### config.mk
export PLATFORM = ihp-sg13g2
export DESIGN_NAME = uart_rx_flat
export DESIGN_NICKNAME = d
export VERILOG_FILES = /design/src/rtl/uart_pkg.sv /design/src/rtl/uart_rx_if.sv /design/src/rtl/sync_2ff.sv /design/src/rtl/uart_rx.sv /design/src/flat_wrapper.sv
export SDC_FILE = /design/constraint.sdc
export NUM_CORES = 1
export LEC_CHECK = 0
export ABC_CLOCK_PERIOD_IN_PS = 2300
export BUFFER_PORTS_ARGS = -buffer_cell sg13g2_buf_4
export CORE_ASPECT_RATIO = 0.6
export CORE_UTILIZATION = 40
export DETAILED_ROUTE_END_ITERATION = 10
export SYNTH_ARGS = -nofsm -noshare
export SYNTH_HDL_FRONTEND = slang
export SYNTH_SLANG_ARGS = --single-unit
### constraint.sdc
create_clock -name clk -period 2.3 [get_ports clk]
set_input_delay 0.115 -clock clk [delete_from_list [all_inputs] [get_ports clk]]
set_output_delay 0.115 -clock clk [all_outputs]
set_load 0.01 [all_outputs]
### src/rtl/uart_pkg.sv
// ============================================================================
// uart_pkg : shared UART types and constants (receiver and transmitter)
// Rev 1.0
// ============================================================================
`default_nettype none

package uart_pkg;

    // 50 MHz / 115200 baud
    localparam int UART_CLKS_PER_BIT_DEFAULT = 434;

    typedef enum logic [2:0] {
        IDLE      = 3'd0,
        START     = 3'd1,
        DATA      = 3'd2,
        STOP      = 3'd3,
        WAIT_HIGH = 3'd4
    } uart_rx_state_t;

    // Width of a cycle counter that spans 0..clks-1.
    function automatic int uart_cnt_width(input int clks);
        return (clks > 2) ? $clog2(clks) : 1;
    endfunction

endpackage

`default_nettype wire

### src/rtl/uart_rx_if.sv
// ============================================================================
// uart_rx_if : serial line, byte handshake and status of the UART receiver
// Rev 1.0
// ============================================================================
`default_nettype none

interface uart_rx_if;

    logic       rx;
    logic       rx_ack;
    logic [7:0] rx_data;
    logic       rx_valid;
    logic       frame_err;
    logic       overrun;
    logic       busy;

    // master: line driver and byte consumer; slave: the receiver itself
    modport master (
        output rx,
        output rx_ack,
        input  rx_data,
        input  rx_valid,
        input  frame_err,
        input  overrun,
        input  busy
    );

    modport slave (
        input  rx,
        input  rx_ack,
        output rx_data,
        output rx_valid,
        output frame_err,
        output overrun,
        output busy
    );

endinterface

`default_nettype wire

### src/rtl/sync_2ff.sv
// ============================================================================
// sync_2ff : two-flop synchronizer for asynchronous single-bit inputs
// Rev 1.0
// ============================================================================
`default_nettype none

module sync_2ff #(
    parameter logic RESET_VAL = 1'b1
) (
    input  wire logic clk,
    input  wire logic rst,
    input  wire logic i_async,
    output logic      o_sync
);

    logic r_meta;
    logic r_sync;

    always_ff @(posedge clk) begin
        if (rst) begin
            r_meta <= RESET_VAL;
            r_sync <= RESET_VAL;
        end else begin
            r_meta <= i_async;
            r_sync <= r_meta;
        end
    end

    assign o_sync = r_sync;

endmodule

`default_nettype wire

### src/rtl/uart_rx.sv
// ============================================================================
// uart_rx : 8N1 UART receiver with one-entry holding register and status
// Rev 1.0
// ============================================================================
`default_nettype none

module uart_rx
    import uart_pkg::*;
#(
    parameter int CLKS_PER_BIT = UART_CLKS_PER_BIT_DEFAULT
) (
    input  wire logic clk,
    input  wire logic rst,
    uart_rx_if.slave  bus
);

    localparam int                 c_CNT_W = uart_cnt_width(CLKS_PER_BIT);
    localparam logic [c_CNT_W-1:0] c_HALF  = c_CNT_W'(CLKS_PER_BIT / 2 - 1);
    localparam logic [c_CNT_W-1:0] c_LAST  = c_CNT_W'(CLKS_PER_BIT - 1);

    uart_rx_state_t     r_state;
    uart_rx_state_t     w_state_next;
    logic [c_CNT_W-1:0] r_cycle_cnt;
    logic [2:0]         r_bit_cnt;
    logic [7:0]         r_shift;
    logic [7:0]         r_data;
    logic               r_valid;
    logic               r_frame_err;
    logic               r_overrun;

    logic               w_rxs;
    logic               w_cnt_clr;
    logic               w_cnt_run;
    logic               w_bit_clr;
    logic               w_shift_en;
    logic               w_load;
    logic               w_frame_err;
    logic               w_ack_take;

    // Line idles high, so the synchronizer resets to 1 to avoid a false start.
    sync_2ff #(
        .RESET_VAL (1'b1)
    ) u_sync_rx (
        .clk     (clk),
        .rst     (rst),
        .i_async (bus.rx),
        .o_sync  (w_rxs)
    );

    always_ff @(posedge clk) begin
        if (rst) begin
            r_state <= IDLE;
        end else begin
            r_state <= w_state_next;
        end
    end

    always_comb begin
        w_state_next = r_state;
        w_cnt_clr    = 1'b0;
        w_cnt_run    = 1'b0;
        w_bit_clr    = 1'b0;
        w_shift_en   = 1'b0;
        w_load       = 1'b0;
        w_frame_err  = 1'b0;
        case (r_state)
            IDLE: begin
                w_cnt_clr = 1'b1;
                w_bit_clr = 1'b1;
                if (!w_rxs) begin
                    w_state_next = START;
                end
            end
            START: begin
                w_cnt_run = 1'b1;
                // A start bit that is gone by mid-bit is treated as a glitch.
                if (r_cycle_cnt == c_HALF) begin
                    w_cnt_clr    = 1'b1;
                    w_state_next = w_rxs ? IDLE : DATA;
                end
            end
            DATA: begin
                w_cnt_run = 1'b1;
                if (r_cycle_cnt == c_LAST) begin
                    w_cnt_clr  = 1'b1;
                    w_shift_en = 1'b1;
                    if (r_bit_cnt == 3'd7) begin
                        w_state_next = STOP;
                    end
                end
            end
            STOP: begin
                w_cnt_run = 1'b1;
                // Leaving at mid stop bit leaves half a bit to catch the next start edge.
                if (r_cycle_cnt == c_LAST) begin
                    w_cnt_clr = 1'b1;
                    if (w_rxs) begin
                        w_load       = 1'b1;
                        w_state_next = IDLE;
                    end else begin
                        w_frame_err  = 1'b1;
                        w_state_next = WAIT_HIGH;
                    end
                end
            end
            WAIT_HIGH: begin
                w_cnt_clr = 1'b1;
                if (w_rxs) begin
                    w_state_next = IDLE;
                end
            end
            default: begin
                w_cnt_clr    = 1'b1;
                w_state_next = IDLE;
            end
        endcase
    end

    always_ff @(posedge clk) begin
        if (rst) begin
            r_cycle_cnt <= '0;
        end else if (w_cnt_clr) begin
            r_cycle_cnt <= '0;
        end else if (w_cnt_run) begin
            r_cycle_cnt <= r_cycle_cnt + c_CNT_W'(1);
        end
    end

    // The bit counter wraps 7 -> 0 on the last data sample.
    always_ff @(posedge clk) begin
        if (rst) begin
            r_bit_cnt <= 3'd0;
            r_shift   <= 8'h00;
        end else begin
            if (w_bit_clr) begin
                r_bit_cnt <= 3'd0;
            end else if (w_shift_en) begin
                r_bit_cnt <= r_bit_cnt + 3'd1;
            end
            if (w_shift_en) begin
                r_shift <= {w_rxs, r_shift[7:1]};
            end
        end
    end

    assign w_ack_take = bus.rx_ack & r_valid;

    // An ack in the same cycle as a load consumes the old byte, so no overrun.
    always_ff @(posedge clk) begin
        if (rst) begin
            r_data      <= 8'h00;
            r_valid     <= 1'b0;
            r_overrun   <= 1'b0;
            r_frame_err <= 1'b0;
        end else begin
            r_frame_err <= w_frame_err;
            if (w_load) begin
                r_data  <= r_shift;
                r_valid <= 1'b1;
                if (r_valid && !bus.rx_ack) begin
                    r_overrun <= 1'b1;
                end else if (w_ack_take) begin
                    r_overrun <= 1'b0;
                end
            end else if (w_ack_take) begin
                r_valid   <= 1'b0;
                r_overrun <= 1'b0;
            end
        end
    end

    assign bus.rx_data   = r_data;
    assign bus.rx_valid  = r_valid;
    assign bus.frame_err = r_frame_err;
    assign bus.overrun   = r_overrun;
    assign bus.busy      = (r_state != IDLE);

endmodule

`default_nettype wire

### src/flat_wrapper.sv
// flat-port wrapper written by rule: the top's interface ports become plain ports
module uart_rx_flat import uart_pkg::*;
#(
    parameter int CLKS_PER_BIT = UART_CLKS_PER_BIT_DEFAULT
)
  (clk, rst, bus_rx, bus_rx_ack, bus_rx_data, bus_rx_valid, bus_frame_err, bus_overrun, bus_busy);
  uart_rx_if bus_i ();
  input  wire logic clk;
  input  wire logic rst;
  input wire logic [$bits(bus_i.rx)-1:0] bus_rx;
  input wire logic [$bits(bus_i.rx_ack)-1:0] bus_rx_ack;
  output wire logic [$bits(bus_i.rx_data)-1:0] bus_rx_data;
  output wire logic [$bits(bus_i.rx_valid)-1:0] bus_rx_valid;
  output wire logic [$bits(bus_i.frame_err)-1:0] bus_frame_err;
  output wire logic [$bits(bus_i.overrun)-1:0] bus_overrun;
  output wire logic [$bits(bus_i.busy)-1:0] bus_busy;
  assign bus_i.rx = bus_rx;
  assign bus_i.rx_ack = bus_rx_ack;
  assign bus_rx_data = bus_i.rx_data;
  assign bus_rx_valid = bus_i.rx_valid;
  assign bus_frame_err = bus_i.frame_err;
  assign bus_overrun = bus_i.overrun;
  assign bus_busy = bus_i.busy;
  uart_rx #(.CLKS_PER_BIT(CLKS_PER_BIT)) u_core (.clk(clk), .rst(rst), .bus(bus_i));
endmodule
# ---- Word level (Yosys, flattened, before mapping)
# Cells that the tools add are included.
dict set report totals {
  register_bits 36
  out_inout_bits 12
}
dict set report classes {
  n_addsub 2
  eq_ne 13
  mux 24
  n_bitwise 3
  reduce_logical 11
}
# operator n
set op_table {}
lappend op_table {{3-bit two-way mux} 7}
lappend op_table {{3-bit case mux with 5 select lines} 1}
lappend op_table {{1-bit two-way mux} 14}
lappend op_table {{9-bit by 1-bit adder with 9-bit output, second input constant} 1}
lappend op_table {{9-bit by 8-bit equality test with 1-bit output, second input constant} 1}
lappend op_table {{9-bit equality test, second input constant} 1}
lappend op_table {{2-bit by 1-bit != test with 1-bit output, second input constant} 4}
lappend op_table {{3-bit by 2-bit equality test with 1-bit output, second input constant} 2}
lappend op_table {{3-bit equality test, second input constant} 2}
lappend op_table {{6-bit AND reduction} 1}
lappend op_table {{2-bit OR reduction} 3}
lappend op_table {{3-bit OR reduction} 2}
lappend op_table {{2-bit != test, second input constant} 2}
lappend op_table {{3-bit by 1-bit adder with 3-bit output, second input constant} 1}
lappend op_table {{3-bit by 1-bit equality test with 1-bit output, second input constant} 1}
lappend op_table {{3-bit zero test} 1}
lappend op_table {{3-bit nonzero test} 1}
lappend op_table {{2-bit two-way mux} 1}
lappend op_table {{1-bit inverter} 2}
lappend op_table {{1-bit case mux with 2 select lines} 1}
lappend op_table {{2-bit nonzero test} 1}
lappend op_table {{1-bit AND} 1}
lappend op_table {{1-bit logical AND} 1}
lappend op_table {{1-bit zero test} 1}

# ---- Longest topological paths before layout
# Gate-level depths: netlist of the first run.
dict set report depth {
  word_depth 4
  depth_mapped 6
  mapped_depth_nobuf 5
}

# ---- By module
# Synthesis of the first run repeated with hierarchy kept, for this count alone.
dict set report unflattened {
  cells_unflattened 207
  area_unflattened_um2 3394.7
}
# module instances cells_each area_each_um2 seq_area_each_um2
set modules_own_cells {}
lappend modules_own_cells {uart_rx 1 202 3271.3 1665.6}
lappend modules_own_cells {sync_2ff 1 5 123.4 98.0}

# ---- Least setup slack after synthesis of the first run
# Ideal clock, no wire load.
dict set report synth_path {
  path_kind {register -> register}
  from {register u_core.r_cycle_cnt[0]}
  to {register u_core.r_state[1]}
  setup_time_ns 0.122
  arrival_time_ns 0.960
  t_required_ns 2.178
  slack_ns 1.219
  stages_incl_launch_ff 6
  path_buffers 0
  synth_period_minus_slack_ns 1.081
  cell_sequence {dfrbpq_1 -> nand2_1 -> nor4_2 -> a21oi_1 -> nor3_1 -> mux2_1}
}
dict set report synth_between {
  elab_chain_len 3
  word_cells_on_any_way 6
  cone_classes {5 x eq/ne; 1 x reduce/logical}
}
# element line
set synth_lines {}
lappend synth_lines {{start, declared} uart_rx.sv:23} ;# logic [c_CNT_W-1:0] r_cycle_cnt;
lappend synth_lines {{start signal, assigned} uart_rx.sv:125} ;# r_cycle_cnt <= r_cycle_cnt + c_CNT_W'(1);
lappend synth_lines {{9-bit equality test or 9-bit by 8-bit equality test with 1-bit output (tied branches)} {uart_rx.sv:84, uart_rx.sv:95, uart_rx.sv:77}}
lappend synth_lines {{2-bit by 1-bit != test with 1-bit output (no source line)} --}
lappend synth_lines {{6-bit AND reduction (no source line) (*)} --}
lappend synth_lines {{end signal, assigned} uart_rx.sv:54} ;# r_state <= w_state_next;
lappend synth_lines {{end, declared} uart_rx.sv:21} ;# uart_rx_state_t r_state;
# Every way passes the cells marked *; elsewhere a longest branch is shown, timed or not.
# A chain may end at the register's enable or synchronous reset.

# ---- Worst setup path in the final report of the first run
dict set report layout_path {
  from {register u_core.r_cycle_cnt[0]}
  to {register u_core.r_data[7], in the netlist u_core.bus.rx_data[7]}
}
dict set report layout_between {
  elab_chain_len 3
}
# element line
set layout_lines {}
lappend layout_lines {{9-bit equality test} uart_rx.sv:95} ;# if (r_cycle_cnt == c_LAST) begin
lappend layout_lines {{1-bit two-way mux} uart_rx.sv:95}
lappend layout_lines {{1-bit two-way mux} uart_rx.sv:66} ;# case (r_state)
lappend layout_lines {{end signal, assigned} uart_rx.sv:158} ;# r_data <= r_shift;
lappend layout_lines {{end, declared} uart_rx.sv:26} ;# logic [7:0] r_data;
# Every way passes these cells.

==> impl_metrics.tcl, run 1 <==
set metrics [dict create \
    maxCapViolCount 0 \
    peakVddDrop_mv 4.47 \
    cp-end-kind "flop" \
    dp_hpwl_um 3410 \
    finalHoldViolCount 0 \
    layout_common_cells "dfrbpq_1 (36), tiehi (36), buf_4 (24)" \
    num_vias 1266 \
    placed_area_sq_um 3630 \
    fmax_ghz 0.642 \
    fill_cells 416 \
    startpoint_type "flop" \
    grt_use_total 0.0447 \
    synth_cells 177 \
    holdPathStages 2 \
    max_stage_delay_ns 0.48 \
    maxSlewHeadroom 0.802 \
    drt_iter0_markers 66 \
    synth_ff_type "dfrbpq_1" \
    cts_tree "built" \
    fin_area_sq_um 3780 \
    clk_pin_slew_ns 0.04 \
    synth_cell_types 25 \
    hold_slack_ns 0.0651 \
    insertion_delay_ns 0.22 \
    r2r_cells 6 \
    cts_hold_buf 0 \
    p_leak_uw 0.238 \
    hp-start "bus_rx_ack" \
    setup_viol 0 \
    worst_pin_slew_ns 0.498 \
    syn2layout_area_growth_pct 19.4 \
    rrSetupSlack_ns 0.74 \
    synth_seq_cells 36 \
    status "finished, final reports clean" \
    grt_max_degree 9 \
    power_density_nw_per_um2 331 \
    slowest_stage "nand4_1" \
    drtAntennaViolNets 0 \
    worst-endpoint-arrival_ns 1.66 \
    r2r-start "u_core.r_cycle_cnt[0]$_SDFFE_PP0P_" \
    layout.cells.non_filler 242 \
    gp_congestion 0.470 \
    cts_buffer_depth 2 \
    start_util 0.432 \
    dp.cells 229 \
    grt_setup_unrepaired "no" \
    layout.nets 244 \
    r2r-end "u_core.bus.rx_data[7]$_SDFFE_PP0P_" \
    drt-wirelength-per-cell_um 18.4 \
    crit_fanout 7 \
    pin_count 16 \
    io_buffers 15 \
    ctsResizeCount 0 \
    holdCritPathClass "input pin to flop" \
    routed_via_density 5.23 \
    n_antenna_cell 0 \
    fp.dieW_um 150 \
    finish.utilization 0.515 \
    period_minus_slack_ns 1.56 \
    grt_pass1_wl_um 7620 \
    skew_ns 0.00362 \
    drtPass1Iterations 4 \
    ys_seq_area_frac 0.557 \
    antenna_found_initial 0 \
    die_area_sq_um 15600 \
    globalRouteOverflowTotal 0 \
    cts_made_buffers 9 \
    netlist_area_sq_um 3170 \
    drt-total-wl_um 4440 \
    core_sq_um 7340 \
    avgSynthCellArea_sq_um 17.9 \
    slew_violations 0 \
    cts_setup_buffers 0 \
    crit_chain "nand2_1 > nor4_2 > nand4_1 > buf_1 > mux2_1 > and2_1" \
    tns_ns 0 \
    fin_crit_sh 0.677 \
    required_ns 2.40 \
    cts_root_buf "buf_4" \
    clock-sinks 36 \
    rows 17 \
    yosysWarnings 1 \
    hold-path-endpoint "u_core.bus.overrun$_SDFF_PP0_" \
    h-tree-depth 3 \
    crit_type "flop to flop" \
    grt_pass1_vias 1372 \
    dieHeight_um 104 \
    drc 0 \
    fanout_violations 0 \
    drive_gt1_frac 0.107 \
    taps 0 \
]
## synthesized netlist by cell type, types with 3 or more instances
master / count / share of area
dfrbpq_1: 36 / 0.56
buf_1: 3 / 0.0069
xnor2_1: 5 / 0.023
and2_1: 11 / 0.032
nand2b_1: 14 / 0.040
or2_1: 5 / 0.014
xor2_1: 5 / 0.023
nand3_1: 6 / 0.017
nand4_1: 6 / 0.021
inv_1: 10 / 0.017
nor3_1: 8 / 0.023
a21oi_1: 14 / 0.040
nor2_1: 18 / 0.041
nand2_1: 14 / 0.032
mux2_1: 12 / 0.069
## per-layer routing
| layer | wire length [um] | GRT usage |
|---|---|---|
| Metal5 | 0 | 0 |
| Metal4 | 39 | 0 |
| Metal3 | 2490 | 0.0898 |
| Metal2 | 1920 | 0.0880 |
## registers in the layout, summed over array words and instances (netlist names)
name and flops:
u_core.u_sync_rx.r_meta 1, u_core.r_state 3, u_core.r_cycle_cnt 9, u_core.bus.overrun 1
u_core.bus.rx_data 8, u_core.u_sync_rx.o_sync 1, u_core.r_shift 8, u_core.bus.rx_valid 1
u_core.r_bit_cnt 3, u_core.bus.frame_err 1
## layout make-up
type / instances / area (sq um) / share of cell area
sequential: 36 / 1760 / 0.466
inverter: 10 / 54.4 / 0.0144
multi-input combinational: 124 / 1270 / 0.337
timing repair buffer: 23 / 276 / 0.0729
clock buffer: 9 / 131 / 0.0345
clock inverter: 4 / 21.8 / 0.00576
tie: 36 / 261 / 0.0691
## cells by family (layout without fill, tap and decap cells)
logic type,after synthesis,after routing,synth area share
AO/OA/AOI/OAI,16,16,0.0475
buffers and inverters,16,46,0.0389
flip-flops,36,36,0.557
multiplexers,12,12,0.0687
XOR/XNOR,10,10,0.0458
other,1,36,0.00229
AND/OR/NAND/NOR,86,86,0.240
## worst max-delay path, delay by kind of cell, from the launching register on
kind	cells	cell delay, ns
buffers and inverters	1	0.21
DFF	1	0.23
muxes	1	0.15
and+or+nand+nor	4	0.85
## how the worst max path moves through the flow
stage / from / cells past startpoint / slack (ns) / end
floorplan: u_core.r_cycle_cnt[0]$_SDFFE_PP0P_ / 5 / 1.22 / u_core.r_state[1]$_SDFFE_PP0P_
detailed placement: u_core.r_cycle_cnt[0]$_SDFFE_PP0P_ / 6 / 0.76 / u_core.bus.rx_data[7]$_SDFFE_PP0P_
global route: u_core.r_cycle_cnt[0]$_SDFFE_PP0P_ / 6 / 0.59 / u_core.bus.rx_data[7]$_SDFFE_PP0P_
finish: u_core.r_cycle_cnt[0]$_SDFFE_PP0P_ / 6 / 0.74 / u_core.bus.rx_data[7]$_SDFFE_PP0P_
CTS: u_core.r_cycle_cnt[0]$_SDFFE_PP0P_ / 6 / 0.74 / u_core.bus.rx_data[7]$_SDFFE_PP0P_
global placement: u_core.r_cycle_cnt[0]$_SDFFE_PP0P_ / 6 / 0.82 / u_core.bus.rx_data[0]$_SDFFE_PP0P_
## where the power goes
part / switching, uW / internal [uW]
Combinational: 56.3 / 40.8
Clock: 141 / 148
Sequential: 11.1 / 856
## per-stage QoR
stage	total power [uW]	setup WS, ns
finish	1250	0.742
global route	1300	0.590
CTS	1260	0.739
detailed placement	973	0.762
global placement	972	0.816
floorplan	941	1.22
(Power assumes the default switching activity.)
==> run 2: changes to the inputs <==
ABC_CLOCK_PERIOD_IN_PS = 1600   (was 2300)
clock period = 1.6 ns   (was 2.3 ns; I/O delays follow)
==> impl_metrics.tcl, run 2 (synthesized netlist as in run 1, its figures left out) <==
set metrics [dict create \
    maxCapViolCount 0 \
    layout.nets 245 \
    clk_pin_slew_ns 0.04 \
    period_minus_slack_ns 1.36 \
    holdCritPathClass "input pin to flop" \
    r2r-start "u_core.r_cycle_cnt[0]$_SDFFE_PP0P_" \
    finish.utilization 0.516 \
    drc 0 \
    die_area_sq_um 15600 \
    drt-total-wl_um 4510 \
    start_util 0.432 \
    grt_max_degree 9 \
    globalRouteOverflowTotal 0 \
    fill_cells 431 \
    crit_chain "nand2_1 > nor4_2 > nand4_1 > buf_2 > or2_1 > a221oi_1" \
    core_sq_um 7340 \
    routed_via_density 5.13 \
    wl_metal3_um 2300 \
    grt_use_total 0.0438 \
    rows 17 \
    worst-endpoint-arrival_ns 1.44 \
    num_vias 1247 \
    wl_metal2_um 2190 \
    antenna_found_initial 0 \
    hold-path-endpoint "u_core.bus.overrun$_SDFF_PP0_" \
    finalHoldViolCount 0 \
    maxSlewHeadroom 0.879 \
    power_density_nw_per_um2 474 \
    drt_iter0_markers 71 \
    ctsResizeCount 0 \
    insertion_delay_ns 0.22 \
    fp.dieW_um 150 \
    cts_buffer_depth 2 \
    startpoint_type "flop" \
    required_ns 1.68 \
    layout_common_cells "dfrbpq_1 (36), tiehi (36), buf_4 (24)" \
    cts_hold_buf 0 \
    slew_violations 0 \
    tns_ns 0 \
    holdPathStages 2 \
    post-place-ws_ns 0.255 \
    r2r_cells 6 \
    grt_pass1_vias 1323 \
    grt_pass1_wl_um 7500 \
    worst_pin_slew_ns 0.303 \
    slowest_stage "nand4_1" \
    largest_reg_flops 9 \
    fanout_violations 0 \
    top_layer "Metal4" \
    max_stage_delay_ns 0.27 \
    top_register "u_core.r_cycle_cnt" \
    clock-sinks 36 \
    status "finished, final reports clean" \
    fin_ws_ns 0.239 \
    grt_setup_unrepaired "no" \
    p_leak_uw 0.235 \
    finalPower_uw 1790 \
    r2r-end "u_core.bus.overrun$_SDFF_PP0_" \
    drive_gt1_frac 0.111 \
    n_antenna_cell 0 \
    cp-end-kind "flop" \
    h-tree-depth 3 \
    syn2layout_area_growth_pct 19.6 \
    hp-start "bus_rx_ack" \
    peakVddDrop_mv 9.62 \
    crit_type "flop to flop" \
    pin_count 16 \
    taps 0 \
    gp_congestion 0.470 \
    crit_fanout 8 \
    setup_viol 0 \
    wl_metal4_um 18 \
    skew_ns 0.00394 \
    hold_slack_ns 0.0286 \
    fin_crit_sh 0.850 \
    cts_root_buf "buf_4" \
    cts_made_buffers 9 \
    drt-wirelength-per-cell_um 18.5 \
    rrSetupSlack_ns 0.24 \
    dp_hpwl_um 3490 \
    cts_setup_buffers 0 \
    cts_tree "built" \
    drtPass1Iterations 4 \
    dieHeight_um 104 \
    fmax_ghz 0.735 \
    drtAntennaViolNets 0 \
    io_buffers 15 \
]
[run 2: cell types whose count changed in the layout (fill, tap and decap cells not counted)]
cell,previous run,this run
buf_2,0,1
[run 2: final cells by class]
class | count | area [sq um] | share of cell area
tie cells | 36 | 261 | 0.0689
repair buffers | 24 | 285 | 0.0752
multi-input cells | 124 | 1270 | 0.336
clock buffers | 9 | 131 | 0.0345
flip-flops and latches | 36 | 1760 | 0.465
inverters | 10 | 54.4 | 0.0144
clock inverters | 4 | 21.8 | 0.00574
[run 2: how the worst max path moves through the flow]
stage / to / cells past startpoint / startpoint / slack, ns
after floorplan: u_core.r_state[1]$_SDFFE_PP0P_ / 5 / u_core.r_cycle_cnt[0]$_SDFFE_PP0P_ / 0.52
after global placement: u_core.bus.overrun$_SDFF_PP0_ / 6 / u_core.r_cycle_cnt[3]$_SDFFE_PP0P_ / 0.31
after detailed placement: u_core.bus.overrun$_SDFF_PP0_ / 6 / u_core.r_cycle_cnt[0]$_SDFFE_PP0P_ / 0.25
after CTS: u_core.bus.overrun$_SDFF_PP0_ / 6 / u_core.r_cycle_cnt[0]$_SDFFE_PP0P_ / 0.24
after global routing: u_core.bus.overrun$_SDFF_PP0_ / 6 / u_core.r_cycle_cnt[0]$_SDFFE_PP0P_ / 0.13
final: u_core.bus.overrun$_SDFF_PP0_ / 6 / u_core.r_cycle_cnt[0]$_SDFFE_PP0P_ / 0.24
[run 2: critical path, delay by kind of cell (launching register included)]
family,cells,cell delay [ns]
compound gates,1,0.12
buf+inv,1,0.20
flops,1,0.23
simple gates,4,0.68
[run 2: layer usage]
layer | vias to the layer above | GRT usage
Metal1 | 710 | -
Metal2 | 529 | 0.0933
Metal3 | 8 | 0.0827
Metal4 | 0 | 0
Metal5 | - | 0
[run 2: through the flow]
step	instances	instance area, sq um
after global placement	230	3640
after CTS	243	3790
final	243	3790
after detailed placement	230	3640
after floorplan	212	3420
after global routing	243	3790
[run 2: power by group]
part | switching [uW] | internal [uW]
logic | 76.5 | 58.6
registers | 16.8 | 1230
clock network | 199 | 213
==> run 3: changes to the inputs <==
CELL_PAD_IN_SITES_DETAIL_PLACEMENT = 0   (was not set)
CELL_PAD_IN_SITES_GLOBAL_PLACEMENT = 1   (was not set)
PLACE_DENSITY_LB_ADDON = 0.1   (was not set)
==> impl_metrics.tcl, run 3 (synthesized netlist as in run 1, its figures left out) <==
set metrics [dict create \
    drt-total-wl_um 4750 \
    pin_count 16 \
    layout_common_cells "dfrbpq_1 (36), tiehi (36), buf_4 (24)" \
    cts_made_buffers 9 \
    grt_use_total 0.0483 \
    core_sq_um 7340 \
    insertion_delay_ns 0.22 \
    peakVddDrop_mv 5.56 \
    fmax_ghz 0.756 \
    power_density_nw_per_um2 475 \
    fanout_violations 0 \
    drive_gt1_frac 0.107 \
    num_vias 1297 \
    clk_pin_slew_ns 0.04 \
    dp_hpwl_um 3680 \
    start_util 0.432 \
    layout.cells.non_filler 244 \
    rows 17 \
    gp_congestion 0.467 \
    maxCapViolCount 0 \
    largest_reg_flops 9 \
    dieHeight_um 104 \
    setup_viol 0 \
    holdCritPathClass "input pin to flop" \
    drc 0 \
    worst-endpoint-arrival_ns 1.43 \
    multi_input_area_sq_um 1270 \
    maxSlewHeadroom 0.867 \
    io_buffers 15 \
    drt-wirelength-per-cell_um 19.5 \
    startpoint_type "flop" \
    worst_pin_slew_ns 0.332 \
    antenna_found_initial 0 \
    fin_crit_sh 0.827 \
    required_ns 1.70 \
    n_antenna_cell 0 \
    slew_violations 0 \
    crit_type "flop to flop" \
    drtAntennaViolNets 0 \
    grt_max_degree 9 \
    drtPass1Iterations 4 \
    drt_iter0_markers 47 \
    power.internal_uw 1500 \
    grt_pass1_wl_um 8320 \
    skew_ns 0.00694 \
    taps 0 \
    top_register "u_core.r_cycle_cnt" \
    clock-sinks 36 \
    tns_ns 0 \
    status "finished, final reports clean" \
    h-tree-depth 3 \
    fill_cells 430 \
    syn2layout_area_growth_pct 20.1 \
    period_minus_slack_ns 1.32 \
    grt_pass1_vias 1447 \
    switching_share 0.168 \
    grt_setup_unrepaired "no" \
    cts_tree "built" \
    fp.dieW_um 150 \
    die_area_sq_um 15600 \
    clockPowerShare 0.233 \
    p_leak_uw 0.234 \
    cts_setup_buffers 0 \
    seq_area_sq_um 1760 \
    comb_power_share 0.077 \
    cts_buffer_depth 2 \
    layout.nets 246 \
    crit_fanout 6 \
    dp.cells 230 \
    power_frac_seq 0.690 \
    finalHoldViolCount 0 \
    power.switching_uw 303 \
    routed_via_density 5.32 \
    cts_root_buf "buf_4" \
    cp-end-kind "flop" \
    globalRouteOverflowTotal 0 \
]
-- run 3: worst paths after layout --
kind                                 startpoint                                  to  slack, ns  cells after the start
max          u_core.r_cycle_cnt[5]$_SDFFE_PP0P_  u_core.r_cycle_cnt[2]$_SDFFE_PP0P_       0.28                      6
min                                  bus_rx_ack       u_core.bus.overrun$_SDFF_PP0_       0.03                      2
max reg2reg  u_core.r_cycle_cnt[5]$_SDFFE_PP0P_  u_core.r_cycle_cnt[2]$_SDFFE_PP0P_       0.28                      6
min reg2reg  u_core.u_sync_rx.r_meta$_SDFF_PP1_  u_core.u_sync_rx.o_sync$_SDFF_PP1_       0.29                      1
-- run 3: final cells by class --
type	count	share of cell area
flip-flops and latches	36	0.464
tie cells	36	0.0687
multi-input cells	124	0.335
repair buffers	25	0.0787
inverters	10	0.0143
clock buffers	9	0.0343
clock inverters	4	0.00572
-- run 3: repair_timing --
action	in CTS	in global routing
resized for setup	0	0
hold buffers	0	1
endpoints found under the hold margin	0	1
-- run 3: power by group through the flow --
| stage | combinational [uW] | sequential (uW) | clock [uW] |
|---|---|---|---|
| 2_1_floorplan | 97.7 | 1250 | 0 |
| 3_3_place_gp | 136 | 1260 | 0 |
| 3_5_place_dp | 137 | 1260 | 0 |
| 4_1_cts | 138 | 1250 | 438 |
| 5_1_grt | 158 | 1250 | 475 |
| 6_report | 139 | 1250 | 421 |
-- run 3: critical path, stage by stage (launching register included) --
cell	delay [ns]
dfrbpq_1	0.25
nand2b_1	0.09
nor4_2	0.17
a21oi_1	0.14
o21ai_1	0.31
buf_1	0.19
nor2_1	0.05
-- run 3: per-stage QoR --
step	area [sq um]	util	total power, uW	setup WS [ns]	hold slack, ns
2_1_floorplan	3420	-	1350	0.519	0.171
4_1_cts	3790	0.516	1820	0.273	0.00292
3_3_place_gp	3640	0.495	1400	0.334	0.243
3_5_place_dp	3640	0.495	1400	0.297	0.247
6_report	3800	0.518	1810	0.277	0.0317
5_1_grt	3800	0.518	1880	0.165	0.00717
-- run 3: metal layers --
layer | track usage | up-vias | wire length (um)
Metal4 | 0.000294 | 0 | 36
Metal1 | - | 711 | -
Metal3 | 0.0928 | 8 | 2540
Metal5 | 0 | - | 0
Metal2 | 0.100 | 578 | 2170
